--- config.mk ---
export PLATFORM = ihp-sg13g2
export DESIGN_NAME = send_kernel
export DESIGN_NICKNAME = d
export VERILOG_FILES = /design/src/rtl/send_kernel.sv
export SDC_FILE = /design/constraint.sdc
export NUM_CORES = 1
export LEC_CHECK = 0
export ABC_AREA = 1
export BUFFER_PORTS_ARGS = -buffer_cell sg13g2_buf_2
export CAP_MARGIN = 20
export CORE_ASPECT_RATIO = 1.25
export CORE_MARGIN = 35
export CORE_UTILIZATION = 60
export CTS_CLUSTER_SIZE = 7
export DETAILED_ROUTE_END_ITERATION = 12
export GPL_ROUTABILITY_DRIVEN = 0
export PLACE_DENSITY = 0.92
export RECOVER_POWER = 25
export SYNTH_ARGS = -nofsm -noshare
export SYNTH_HDL_FRONTEND = slang
export SYNTH_SLANG_ARGS = --single-unit
export TNS_END_PERCENT = 50
--- constraint.sdc ---
create_clock -name clk -period 6.5 [get_ports clk]
set_clock_uncertainty 0.05 [all_clocks]
set_input_delay 0.65 -clock clk [delete_from_list [all_inputs] [get_ports clk]]
set_output_delay 0.65 -clock clk [all_outputs]
set_load 0.01 [all_outputs]
--- src/rtl/send_kernel.sv ---
// UART 8N1 packet transmitter: latches a 72-bit word and sends NUM_BYTES frames, byte 0 first.
// Define SEND_KERNEL_CHECKSUM_EN to append a modulo-256 checksum frame after the payload.
module send_kernel #(
  parameter int CLK_FREQ  = 100000000,
  parameter int BAUD      = 115200,
  parameter int NUM_BYTES = 9
) (
  input  logic        clk,
  input  logic        rst,
  input  logic        we,
  input  logic        start,
  input  logic [71:0] data,
  output logic        tx,
  output logic        busy,
  output logic        done
);

  localparam int CLKS_PER_BIT = CLK_FREQ / BAUD;
  localparam int CNT_W = (CLKS_PER_BIT > 1) ? $clog2(CLKS_PER_BIT) : 1;
`ifdef SEND_KERNEL_CHECKSUM_EN
  localparam int LAST_IDX = NUM_BYTES;
`else
  localparam int LAST_IDX = NUM_BYTES - 1;
`endif

  typedef enum logic [1:0] {IDLE, START_BIT, DATA_BITS, STOP_BIT} state_t;

  state_t             state_q, state_d;
  logic [CNT_W-1:0]   baudCnt_q, baudCnt_d;
  logic [2:0]         bitCnt_q, bitCnt_d;
  logic [3:0]         byteIdx_q, byteIdx_d;
  logic [7:0]         shiftReg_q, shiftReg_d;
  logic [71:0]        dataReg_q, dataReg_d;
  logic               tx_q, tx_d;
  logic               busy_q, busy_d;
  logic               done_q, done_d;

  logic               bitEnd;
  logic [3:0]         nextIdx;
  logic [7:0]         nextByte;

`ifdef SEND_KERNEL_CHECKSUM_EN
  logic [7:0]         checksum;

  always_comb begin
    checksum = 8'h00;
    for (int k = 0; k < NUM_BYTES; k++) begin
      checksum = checksum + dataReg_q[8*k +: 8];
    end
  end
`endif

  always_comb begin
    nextIdx  = byteIdx_q + 4'd1;
    nextByte = 8'h00;
    for (int k = 0; k < NUM_BYTES; k++) begin
      if (nextIdx == 4'(k)) nextByte = dataReg_q[8*k +: 8];
    end
`ifdef SEND_KERNEL_CHECKSUM_EN
    if (nextIdx == 4'(NUM_BYTES)) nextByte = checksum;
`endif
  end

  assign bitEnd = (baudCnt_q == CNT_W'(CLKS_PER_BIT - 1));

  always_comb begin
    state_d    = state_q;
    baudCnt_d  = baudCnt_q;
    bitCnt_d   = bitCnt_q;
    byteIdx_d  = byteIdx_q;
    shiftReg_d = shiftReg_q;
    dataReg_d  = dataReg_q;
    done_d     = 1'b0;

    unique case (state_q)
      IDLE: begin
        // A start coinciding with the done pulse is deliberately dropped.
        if (start && we && !done_q) begin
          dataReg_d  = data;
          shiftReg_d = data[7:0];
          byteIdx_d  = 4'd0;
          baudCnt_d  = '0;
          bitCnt_d   = 3'd0;
          state_d    = START_BIT;
        end
      end
      START_BIT: begin
        if (bitEnd) begin
          baudCnt_d = '0;
          bitCnt_d  = 3'd0;
          state_d   = DATA_BITS;
        end else begin
          baudCnt_d = baudCnt_q + CNT_W'(1);
        end
      end
      DATA_BITS: begin
        if (bitEnd) begin
          baudCnt_d  = '0;
          shiftReg_d = shiftReg_q >> 1;
          if (bitCnt_q == 3'd7) begin
            state_d = STOP_BIT;
          end else begin
            bitCnt_d = bitCnt_q + 3'd1;
          end
        end else begin
          baudCnt_d = baudCnt_q + CNT_W'(1);
        end
      end
      STOP_BIT: begin
        if (bitEnd) begin
          baudCnt_d = '0;
          if (byteIdx_q == 4'(LAST_IDX)) begin
            state_d = IDLE;
            done_d  = 1'b1;
          end else begin
            byteIdx_d  = nextIdx;
            shiftReg_d = nextByte;
            bitCnt_d   = 3'd0;
            state_d    = START_BIT;
          end
        end else begin
          baudCnt_d = baudCnt_q + CNT_W'(1);
        end
      end
      default: state_d = IDLE;
    endcase

    // Dropping we truncates the frame in flight; the receiver sees a framing error.
    if (!we) begin
      state_d   = IDLE;
      baudCnt_d = '0;
      bitCnt_d  = 3'd0;
      byteIdx_d = 4'd0;
      done_d    = 1'b0;
    end
  end

  always_comb begin
    tx_d   = 1'b1;
    busy_d = (state_d != IDLE);
    unique case (state_d)
      IDLE:      tx_d = 1'b1;
      START_BIT: tx_d = 1'b0;
      DATA_BITS: tx_d = shiftReg_d[0];
      STOP_BIT:  tx_d = 1'b1;
      default:   tx_d = 1'b1;
    endcase
  end

  always_ff @(posedge clk or posedge rst) begin
    if (rst) begin
      state_q    <= IDLE;
      baudCnt_q  <= '0;
      bitCnt_q   <= 3'd0;
      byteIdx_q  <= 4'd0;
      shiftReg_q <= 8'h00;
      dataReg_q  <= 72'h0;
      tx_q       <= 1'b1;
      busy_q     <= 1'b0;
      done_q     <= 1'b0;
    end else begin
      state_q    <= state_d;
      baudCnt_q  <= baudCnt_d;
      bitCnt_q   <= bitCnt_d;
      byteIdx_q  <= byteIdx_d;
      shiftReg_q <= shiftReg_d;
      dataReg_q  <= dataReg_d;
      tx_q       <= tx_d;
      busy_q     <= busy_d;
      done_q     <= done_d;
    end
  end

  assign tx   = tx_q;
  assign busy = busy_q;
  assign done = done_q;

endmodule

==> results.toml, run 1 <==
[clock_tree]
cts_tree = "done"
clock_sinks = 102
ctsHoldBuffers = 0
cts_root_buffer = "buf_4"
cts_setup_buffers = 0
clk_pin_slew_ns = 0.04
clk_path_buf_depth = 2
htree_levels = 4
clk-insertion-delay-late_ns = 0.34
cts_buffers = 17
ctsResizeCount = 0

[synth]
synth.distinct_cells = 27
ys_warn_count = 1
syn_area_um2 = 8920
synth_cells = 505
yosysSeqAreaShare = 0.560
synth_area_per_cell_um2 = 17.7
ys_ff_latch = 102
synth_nets = 581

[route]
drtAntennaViolNets = 0
vias_per_cell = 6.44
wl_per_cell_um = 29.5
wl_metal2_um = 10300
dr.pass1.iters = 4
wl_um = 18400
metal3_length_um = 7090
drt_iter0_markers = 263
vias = 4026
drc = 0
wl_metal4_um = 952

[sta]
fin_crit_ns = 2.03
tightest_slew_ns = 0.480
finalHoldViolations = 0
drv_fanout = 1
fin_crit_sh = 0.312
max-slew-margin-rel = 0.809
setup_violations = 0
rsz0062_at_grt = "false"
fin_ws_ns = 4.47
maxSlewViolCount = 0
tns_ns = 0
fmax_mhz = 494

[placement]
hpwl_um = 14500
pre_cts_ws_ns = 4.20
portBuffers = 78

[finish]
nets = 693
final_layout_size_suffix_gt1_frac = 0.186
antennaDiodeCount = 0
fillers = 628
area_delta_synth_final_pct = 13.3

[worst_setup_path]
reg2reg_from = "state_q[1]$_DFF_PP0_"
r2r_setup_slack_ns = 4.58
cp-start-kind = "input port"
crit_type = "in -> reg"
cp_max_fo = 8
critPathLaunch = "we"
cp.arrival_ns = 2.19
cp-end-kind = "flip-flop"
worstPathRequired_ns = 6.66

[die]
core.rowCount = 35
dieArea_um2 = 36900
n_tap_cell = 0
top_level_ports = 79
initial_core_util = 0.619
core_area_um2 = 14400
die_x_um = 179
die_y_um = 206

[run_status]
status = "finished, violations left"
violations = "fanout limit"

[worst_hold_path]
hold_path.class = "reg -> reg"
worstHoldStart = "baudCnt_q[5]$_DFFE_PP0P_"

[grt]
grt_overflow = 0
grt.total_usage = 0.0674
grt_max_degree = 17
antenna_found_initial = 0
grt_pass1_wl_um = 27600
grt_pass1_vias = 3869

[power_and_ir_drop]
p_clk_frac = 0.230
ir_drop_uv = 1900
p_int_uw = 1230
combPwrFrac = 0.098
power.density_nw_per_um2 = 148
netSwitchingFraction = 0.173
p_switching_uw = 258
leakage_uw = 0.339
seqPwrFrac = 0.672

[flow_run]
maxCapViolCount = 0
[flip-flops by register name, summed over array words and instances, names as in the netlist]
name        cells
busy            1
tx              1
dataReg_q      72
shiftReg_q      8
byteIdx_q       4
bitCnt_q        3
state_q         2
done            1
baudCnt_q      10
[power groups by stage]
| stage | combinational, uW | clock, uW | sequential [uW] |
|---|---|---|---|
| after floorplan | 105 | 0 | 1000 |
| after global placement | 137 | 0 | 1010 |
| after detailed placement | 144 | 0 | 1010 |
| after CTS | 146 | 348 | 1000 |
| after global routing | 160 | 371 | 1010 |
| final | 147 | 343 | 1000 |
[cell families after synthesis]
group                     count (synthesis)  synth area share
muxes                                    52             0.106
xor gates and xnor gates                  2           0.00325
AOI/OAI and AO/OA                        75            0.0805
DFF                                     102             0.560
and+or+nand+nor                         195             0.190
buffers and inverters                    79            0.0604
[worst paths after layout]
| kind | endpoint | depth (start not counted) |
|---|---|---|
| setup / recovery | shiftReg_q[7]$_DFFE_PP0P_ | 9 |
| hold / removal | baudCnt_q[5]$_DFFE_PP0P_ | 2 |
| setup reg to reg | shiftReg_q[7]$_DFFE_PP0P_ | 9 |
| hold reg to reg | baudCnt_q[5]$_DFFE_PP0P_ | 2 |
| max in group asynchronous | dataReg_q[53]$_DFFE_PP0P_ | 7 |
| min in group asynchronous | bitCnt_q[2]$_DFFE_PP0P_ | 2 |
[synth_stat cells]
| cell type | count | area [um2] |
|---|---|---|
| nor2_2 | 4 | 43.5 |
| buf_4 | 3 | 43.5 |
| nand3_1 | 20 | 181 |
| dfrbpq_1 | 102 | 5000 |
| a21oi_2 | 1 | 14.5 |
| a21oi_1 | 20 | 181 |
| nor3_1 | 6 | 54.4 |
| nand2_2 | 9 | 98.0 |
| nor2_1 | 42 | 305 |
| buf_1 | 1 | 7.26 |
| mux2_1 | 52 | 943 |
| a221oi_1 | 1 | 14.5 |
| nand2_1 | 66 | 479 |
| nand4_1 | 11 | 120 |
| inv_2 | 5 | 36.3 |
| nor4_2 | 4 | 87.1 |
| nor4_1 | 8 | 87.1 |
| inv_4 | 1 | 10.9 |
| nand3b_1 | 3 | 38.1 |
| buf_8 | 1 | 23.6 |
| a22oi_1 | 15 | 163 |
| inv_1 | 55 | 299 |
| xnor2_1 | 2 | 29.0 |
| nor2b_1 | 19 | 172 |
| nand2b_1 | 3 | 27.2 |
| buf_2 | 13 | 118 |
| o21ai_1 | 38 | 345 |
[final cells by class]
cell class | instances | area [um2] | area share
Clock buffer | 17 | 392 | 0.0388
Clock inverter | 10 | 54.4 | 0.00539
Inverter | 61 | 347 | 0.0343
Multi-Input combinational cell | 324 | 3370 | 0.333
Sequential cell | 102 | 5000 | 0.495
Timing Repair Buffer | 111 | 945 | 0.0936
[metrics by stage]
stage	instances	hold WS (ns)	power, uW	area, um2	utilization
after floorplan	505	0.227	1100	8920	-
after detailed placement	598	0.242	1150	9670	0.671
after global placement	598	0.243	1140	9670	0.671
after CTS	625	0.255	1500	10100	0.702
final	625	0.256	1490	10100	0.701
after global routing	625	0.266	1540	10100	0.701
[metal layers]
layer	global-route usage	part of all wire
Metal5	0	0.0019
Metal4	0.000478	0.052
Metal3	0.0915	0.39
Metal2	0.188	0.56
[critical path, cell delays in order]
cell      delay, ns
buf_1          0.11
nand3b_1       0.16
nor2_1         0.19
buf_1          0.23
buf_1          0.24
buf_1          0.19
buf_1          0.20
nand2_1        0.14
nand3_1        0.07
[cells in the final DEF (no fill, tap or decap)]
cell and n:
nor4_2 3, nand3b_1 3, buf_1 34, a21oi_2 1, nand2b_1 3, a22oi_1 15
nand3_1 20, a21oi_1 20, inv_4 1, nor4_1 9, buf_8 16, nor3_1 6
inv_2 5, nand2_1 66, nand2_2 9, nor2_1 43, dfrbpq_1 102, inv_1 65
buf_4 1, nor2_2 3, o21ai_1 38, a221oi_1 1, buf_2 77, mux2_1 52
nand4_1 11, xnor2_1 2, nor2b_1 19
Power figures use the tool's default switching activity.
==> run 2: changes to the inputs <==
- ABC_AREA: 1 -> 0
- CORE_UTILIZATION: 60 -> 57
- PLACE_DENSITY: 0.92 -> 0.88
- clock period: 6.5 -> 2 ns (I/O delays scaled with it)
==> run 2 against run 1 <==
Net effect: the run still ends with fanout limit unresolved; clock power increased to 3.3 times the previous value; highest routed layer unchanged; cell area is 13% higher; via count rose by 9.3%; combinational power grew to 3.6 times the previous value; synthesized cell count is 8.7% lower; sequential power rose to 3.2 times the previous value; first-iteration DRC count is 31% higher; register-to-register slack got worse by 4.2 ns; non-clock buffer count increased by 79.
==> results.toml, run 2 <==
[run_status]
status = "finished, violations left"
violations = "fanout limit"

[worst_setup_path]
cp_max_fo = 8
path_delay_family = "simple AND/OR/NAND/NOR gates"
crit_chain = "buf_1 -> mux2_1 -> nand3_1 -> nand4_1 -> nor3_1 -> o21ai_1 -> o21ai_1"
slowest_delay_ns = 0.29
cp-end-kind = "flip-flop"
crit_type = "reg -> reg"
cp.arrival_ns = 1.77
cp-start-kind = "flip-flop"
cpMostUsedCell = "o21ai_1"
worstPathRequired_ns = 2.15
crit_path_top_delay_cell = "dfrbpq_1"
critPathBufInv = 1

[flow_run]
maxCapViolCount = 0

[die]
dieArea_um2 = 38700
top_level_ports = 79
initial_core_util = 0.594
core_area_um2 = 15300
n_tap_cell = 0
die_y_um = 211
core.rowCount = 36
die_x_um = 183

[synth]
synth_top_flop_cell = "dfrbpq_1"
syn_area_um2 = 9120
yosysSeqAreaShare = 0.548
synth_area_per_cell_um2 = 19.8
synth_top_area_frac = 0.548
synthTopCellsByCount = "dfrbpq_1 (102), mux2_1 (93), o21ai_1 (36)"
synthTopCellsByArea = "dfrbpq_1 (55%), mux2_1 (19%), o21ai_1 (3.6%)"
synth_area_leader_cell = "dfrbpq_1"
synth_nets = 537
synth_cells = 461
ys_warn_count = 1
ys_ff_latch = 102
synth.distinct_cells = 29
yosysMostFrequentCell = "dfrbpq_1"

[power_and_ir_drop]
p_clk_frac = 0.233
combPwrFrac = 0.108
ir_drop_uv = 4630
leakage_uw = 0.347
p_int_uw = 4040
p_switching_uw = 839
netSwitchingFraction = 0.172
power.density_nw_per_um2 = 427
seqPwrFrac = 0.659

[clock_tree]
cts_setup_buffers = 0
clk_path_buf_depth = 2
cts_buffers = 17
clock_sinks = 102
ctsResizeCount = 0
ctsHoldBuffers = 54
clk-insertion-delay-late_ns = 0.34
cts_tree = "done"
htree_levels = 4
clk_pin_slew_ns = 0.04
cts_root_buffer = "buf_4"

[route]
vias_per_cell = 6.81
metal3_length_um = 8290
drtAntennaViolNets = 0
dr.pass1.iters = 5
drc = 0
drt_iter0_markers = 345
highest_layer = "Metal5"
wl_metal2_um = 12000
wl_per_cell_um = 33.8
vias = 4402
wl_metal4_um = 1510
wl_um = 21800

[grt]
antenna_found_initial = 0
grt_pass1_vias = 4327
grt_pass1_wl_um = 31200
grt_overflow = 0
grt.total_usage = 0.0716
grt_max_degree = 17

[sta]
rsz0062_at_grt = "false"
maxSlewViolCount = 0
fin_crit_sh = 0.809
fmax_mhz = 618
tightest_slew_ns = 0.432
setup_violations = 0
fin_crit_ns = 1.62
max-slew-margin-rel = 0.828
drv_fanout = 1
tns_ns = 0
finalHoldViolations = 0

[placement]
hpwl_um = 15000
place_inst = 552
portBuffers = 78

[finish]
multi_input_comb_area_um2 = 3760
reg_top3 = "dataReg_q: 72 flops, baudCnt_q: 10 flops, shiftReg_q: 8 flops"
fillers = 582
antennaDiodeCount = 0
seqCellArea_um2 = 5000
largest_reg_flops = 72
nets = 714
area_delta_synth_final_pct = 25.3
most-common-layout-cells = "dfrbpq_1 (102), mux2_1 (93), buf_2 (80)"
layout_commonest_cell = "dfrbpq_1"
fin_cells = 646
regMostFlops = "dataReg_q"
final_layout_size_suffix_gt1_frac = 0.155

[worst_hold_path]
hold_path.class = "in -> reg"
==> run 2: changes by cell type in the layout (fill, tap and decap cells not counted), moves of 9 or more <==
cell / before / now
a21oi_1: 20 / 6
a22oi_1: 15 / 27
and2_1: 0 / 9
buf_1: 34 / 43
dlygate4sd3_1: 0 / 67
inv_1: 65 / 27
mux2_1: 52 / 93
nand2_1: 66 / 23
nand2_2: 9 / 0
nor2_1: 43 / 28
==> run 2: per-layer routing <==
metal	global-route usage	up-vias
Metal1	-	2088
Metal5	0	-
Metal4	0.00571	2
Metal3	0.0973	226
Metal2	0.194	2086
==> run 2: worst paths after layout <==
kind	start	endpoint	slack, ns	cells past startpoint
setup reg to reg	byteIdx_q[1]$_DFFE_PP0P_	tx$_DFF_PP1_	0.38	7
hold reg to reg	dataReg_q[22]$_DFFE_PP0P_	dataReg_q[22]$_DFFE_PP0P_	0.26	2
hold / removal	data[26]	dataReg_q[26]$_DFFE_PP0P_	0.02	2
max in group asynchronous	rst	dataReg_q[14]$_DFFE_PP0P_	0.94	5
min in group asynchronous	rst	dataReg_q[58]$_DFFE_PP0P_	0.13	2
setup / recovery	byteIdx_q[1]$_DFFE_PP0P_	tx$_DFF_PP1_	0.38	7
==> run 2: cell type report <==
type,instances,area share
Sequential cell,102,0.437
Multi-Input combinational cell,310,0.329
Timing Repair Buffer,190,0.187
Clock buffer,17,0.0343
Inverter,17,0.00810
Clock inverter,10,0.00476
==> run 2: cell families (layout without fill, tap and decap cells) <==
kind of cell,count (synthesis),count (layout),share of synthesized area
AND/OR/NAND/NOR,131,131,0.128
AO/OA/AOI/OAI,83,83,0.0946
flip-flops,102,102,0.548
XOR/XNOR,3,3,0.00478
buffers and inverters,49,234,0.0396
multiplexers,93,93,0.185
==> run 2: worst register-to-register path: cells and delay by family, from the launching register on <==
| family | cells | stage delay [ns] |
|---|---|---|
| buf+inv | 1 | 0.21 |
| flops | 1 | 0.29 |
| mux | 1 | 0.20 |
| compound gates | 2 | 0.27 |
| simple gates | 3 | 0.46 |
==> run 2: power groups by stage <==
stage	clock network (uW)	registers, uW	logic (uW)
2_1_floorplan	0	3190	304
3_3_place_gp	0	3230	403
3_5_place_dp	0	3240	422
4_1_cts	1140	3210	493
5_1_grt	1220	3240	564
6_report	1140	3220	527
==> run 2: stage by stage <==
step                       util  hold WS (ns)  total power, uW  setup WS, ns  instance area (um2)
after global routing      0.744    -0.0000981             5020         0.308                11400
after detailed placement  0.645         0.253             3660         0.488                 9890
after CTS                 0.731      0.000467             4840         0.444                11200
after floorplan               -         0.211             3490         0.650                 9120
after global placement    0.645         0.230             3640         0.531                 9890
final                     0.744        0.0200             4880         0.383                11400
==> run 3: changes to the inputs <==
- clock period: 2 -> 1.6 ns (I/O delays scaled with it)
==> run 3 against run 2 <==
Net effect: the flow still finishes with violations (fanout limit); cell area rose by 1.4%; setup slack got worse by 0.29 ns; critical path type unchanged; largest cell class unchanged; worst hold slack improved by 0.13 ns.
==> results.toml, run 3 (synthesis gave the netlist of run 2 again) <==
[die]
top_level_ports = 79
dieArea_um2 = 38700
n_tap_cell = 0
die_y_um = 211
die_x_um = 183
core.rowCount = 36
core_area_um2 = 15300
initial_core_util = 0.594

[clock_tree]
cts_root_buffer = "buf_4"
clk_path_buf_depth = 2
clk-insertion-delay-late_ns = 0.34
cts_setup_buffers = 0
cts_tree = "done"
cts_buffers = 17
clock_sinks = 102
htree_levels = 4
clk_pin_slew_ns = 0.04

[sta]
tns_ns = 0
fin_crit_ns = 1.51
setup_violations = 0
tightest_slew_ns = 0.420
maxSlewViolCount = 0
drv_fanout = 1
max-slew-margin-rel = 0.832
fmax_mhz = 664
rsz0062_at_grt = "false"
fin_ws_ns = 0.0939
finalHoldViolations = 0
fin_crit_sh = 0.941

[worst_setup_path]
crit_chain = "nand3b_1 -> nor4_2 -> and3_2 -> a21oi_2 -> o21ai_1 -> o21ai_1"
crit_cells = 6
cp_max_fo = 8
ff2ff_path_depth = 6
critPathCapture = "byteIdx_q[3]$_DFFE_PP0P_"
critPathBufInv = 0
reg2reg_from = "baudCnt_q[0]$_DFFE_PP0P_"
crit_path_top_delay_cell = "and3_2"
r2r_setup_slack_ns = 0.09
r2r_end = "byteIdx_q[3]$_DFFE_PP0P_"
crit_type = "reg -> reg"
path_delay_family = "simple AND/OR/NAND/NOR gates"
cp-end-kind = "flip-flop"
cpMostUsedCell = "o21ai_1"
slowest_delay_ns = 0.27
cp-start-kind = "flip-flop"
critPathLaunch = "baudCnt_q[0]$_DFFE_PP0P_"
cp.arrival_ns = 1.66
worstPathRequired_ns = 1.75

[grt]
grt_overflow = 0
grt_max_degree = 17
antenna_found_initial = 0
grt_pass1_vias = 4472
grt.total_usage = 0.0797
grt_pass1_wl_um = 34400

[placement]
pre_cts_ws_ns = 0.197
hpwl_um = 15100
portBuffers = 78

[finish]
nets = 728
fillers = 546
reg_top3 = "dataReg_q: 72 flops, baudCnt_q: 10 flops, shiftReg_q: 8 flops"
regMostFlops = "dataReg_q"
fin_util = 0.755
final_layout_size_suffix_gt1_frac = 0.155
layout_commonest_cell = "dfrbpq_1"
largest_reg_flops = 72
area_delta_synth_final_pct = 27.1
most-common-layout-cells = "dfrbpq_1 (102), mux2_1 (93), buf_2 (80)"
antennaDiodeCount = 0

[route]
drc = 0
drt_iter0_markers = 429
wl_per_cell_um = 35.5
wl_um = 23400
vias = 4647
drtAntennaViolNets = 0
vias_per_cell = 7.04
dr.pass1.iters = 5

[run_status]
status = "finished, violations left"
violations = "fanout limit"

[power_and_ir_drop]
ir_drop_uv = 3940
power.density_nw_per_um2 = 531
leakage_uw = 0.346
fin_total_pwr_uw = 6150

[worst_hold_path]
hold_path.class = "in -> async"

[flow_run]
maxCapViolCount = 0
-- run 3: worst min path at each step --
stage	from	to	slack (ns)	depth (start not counted)
after detailed placement	shiftReg_q[7]$_DFFE_PP0P_	shiftReg_q[7]$_DFFE_PP0P_	0.23	2
after global placement	shiftReg_q[7]$_DFFE_PP0P_	shiftReg_q[7]$_DFFE_PP0P_	0.23	2
final	rst	dataReg_q[44]$_DFFE_PP0P_	0.15	2
after global routing	rst	dataReg_q[44]$_DFFE_PP0P_	0.13	2
after CTS	we	bitCnt_q[0]$_DFFE_PP0P_	0.002	3
after floorplan	data[22]	dataReg_q[22]$_DFFE_PP0P_	0.21	2
-- run 3: cell type report --
type | count | area (um2) | area share
sequential | 102 | 5000 | 0.431
multi-input combinational | 310 | 3760 | 0.324
timing repair buffer | 204 | 2300 | 0.198
clock buffer | 17 | 392 | 0.0338
inverter | 17 | 92.5 | 0.00798
clock inverter | 10 | 54.4 | 0.00470
-- run 3: routing by layer --
| metal | wire [um] | track usage | vias to the layer above |
|---|---|---|---|
| Metal3 | 8930 | 0.108 | 312 |
| Metal5 | 19 | 0 | - |
| Metal1 | - | - | 2117 |
| Metal4 | 2200 | 0.0105 | 5 |
| Metal2 | 12300 | 0.213 | 2213 |
-- run 3: through the flow --
stage               cell area (um2)  instances  hold WS (ns)
finish                        11600        660         0.149
global route                  11600        660         0.127
CTS                           11600        659       0.00231
detailed placement             9980        560         0.232
global placement               9980        560         0.227
floorplan                      9120        461         0.206
-- run 3: where the power goes --
group	internal [uW]	switching (uW)	total [uW]
clock	774	661	1440
combinational	416	261	677
sequential	3870	169	4040
-- run 3: timing repair --
| action | CTS | global route |
|---|---|---|
| gates resized for setup | 0 | 1 |
| hold buffers | 72 | 1 |
| setup endpoints to repair | 0 | 1 |
| hold endpoints to repair | 72 | 1 |
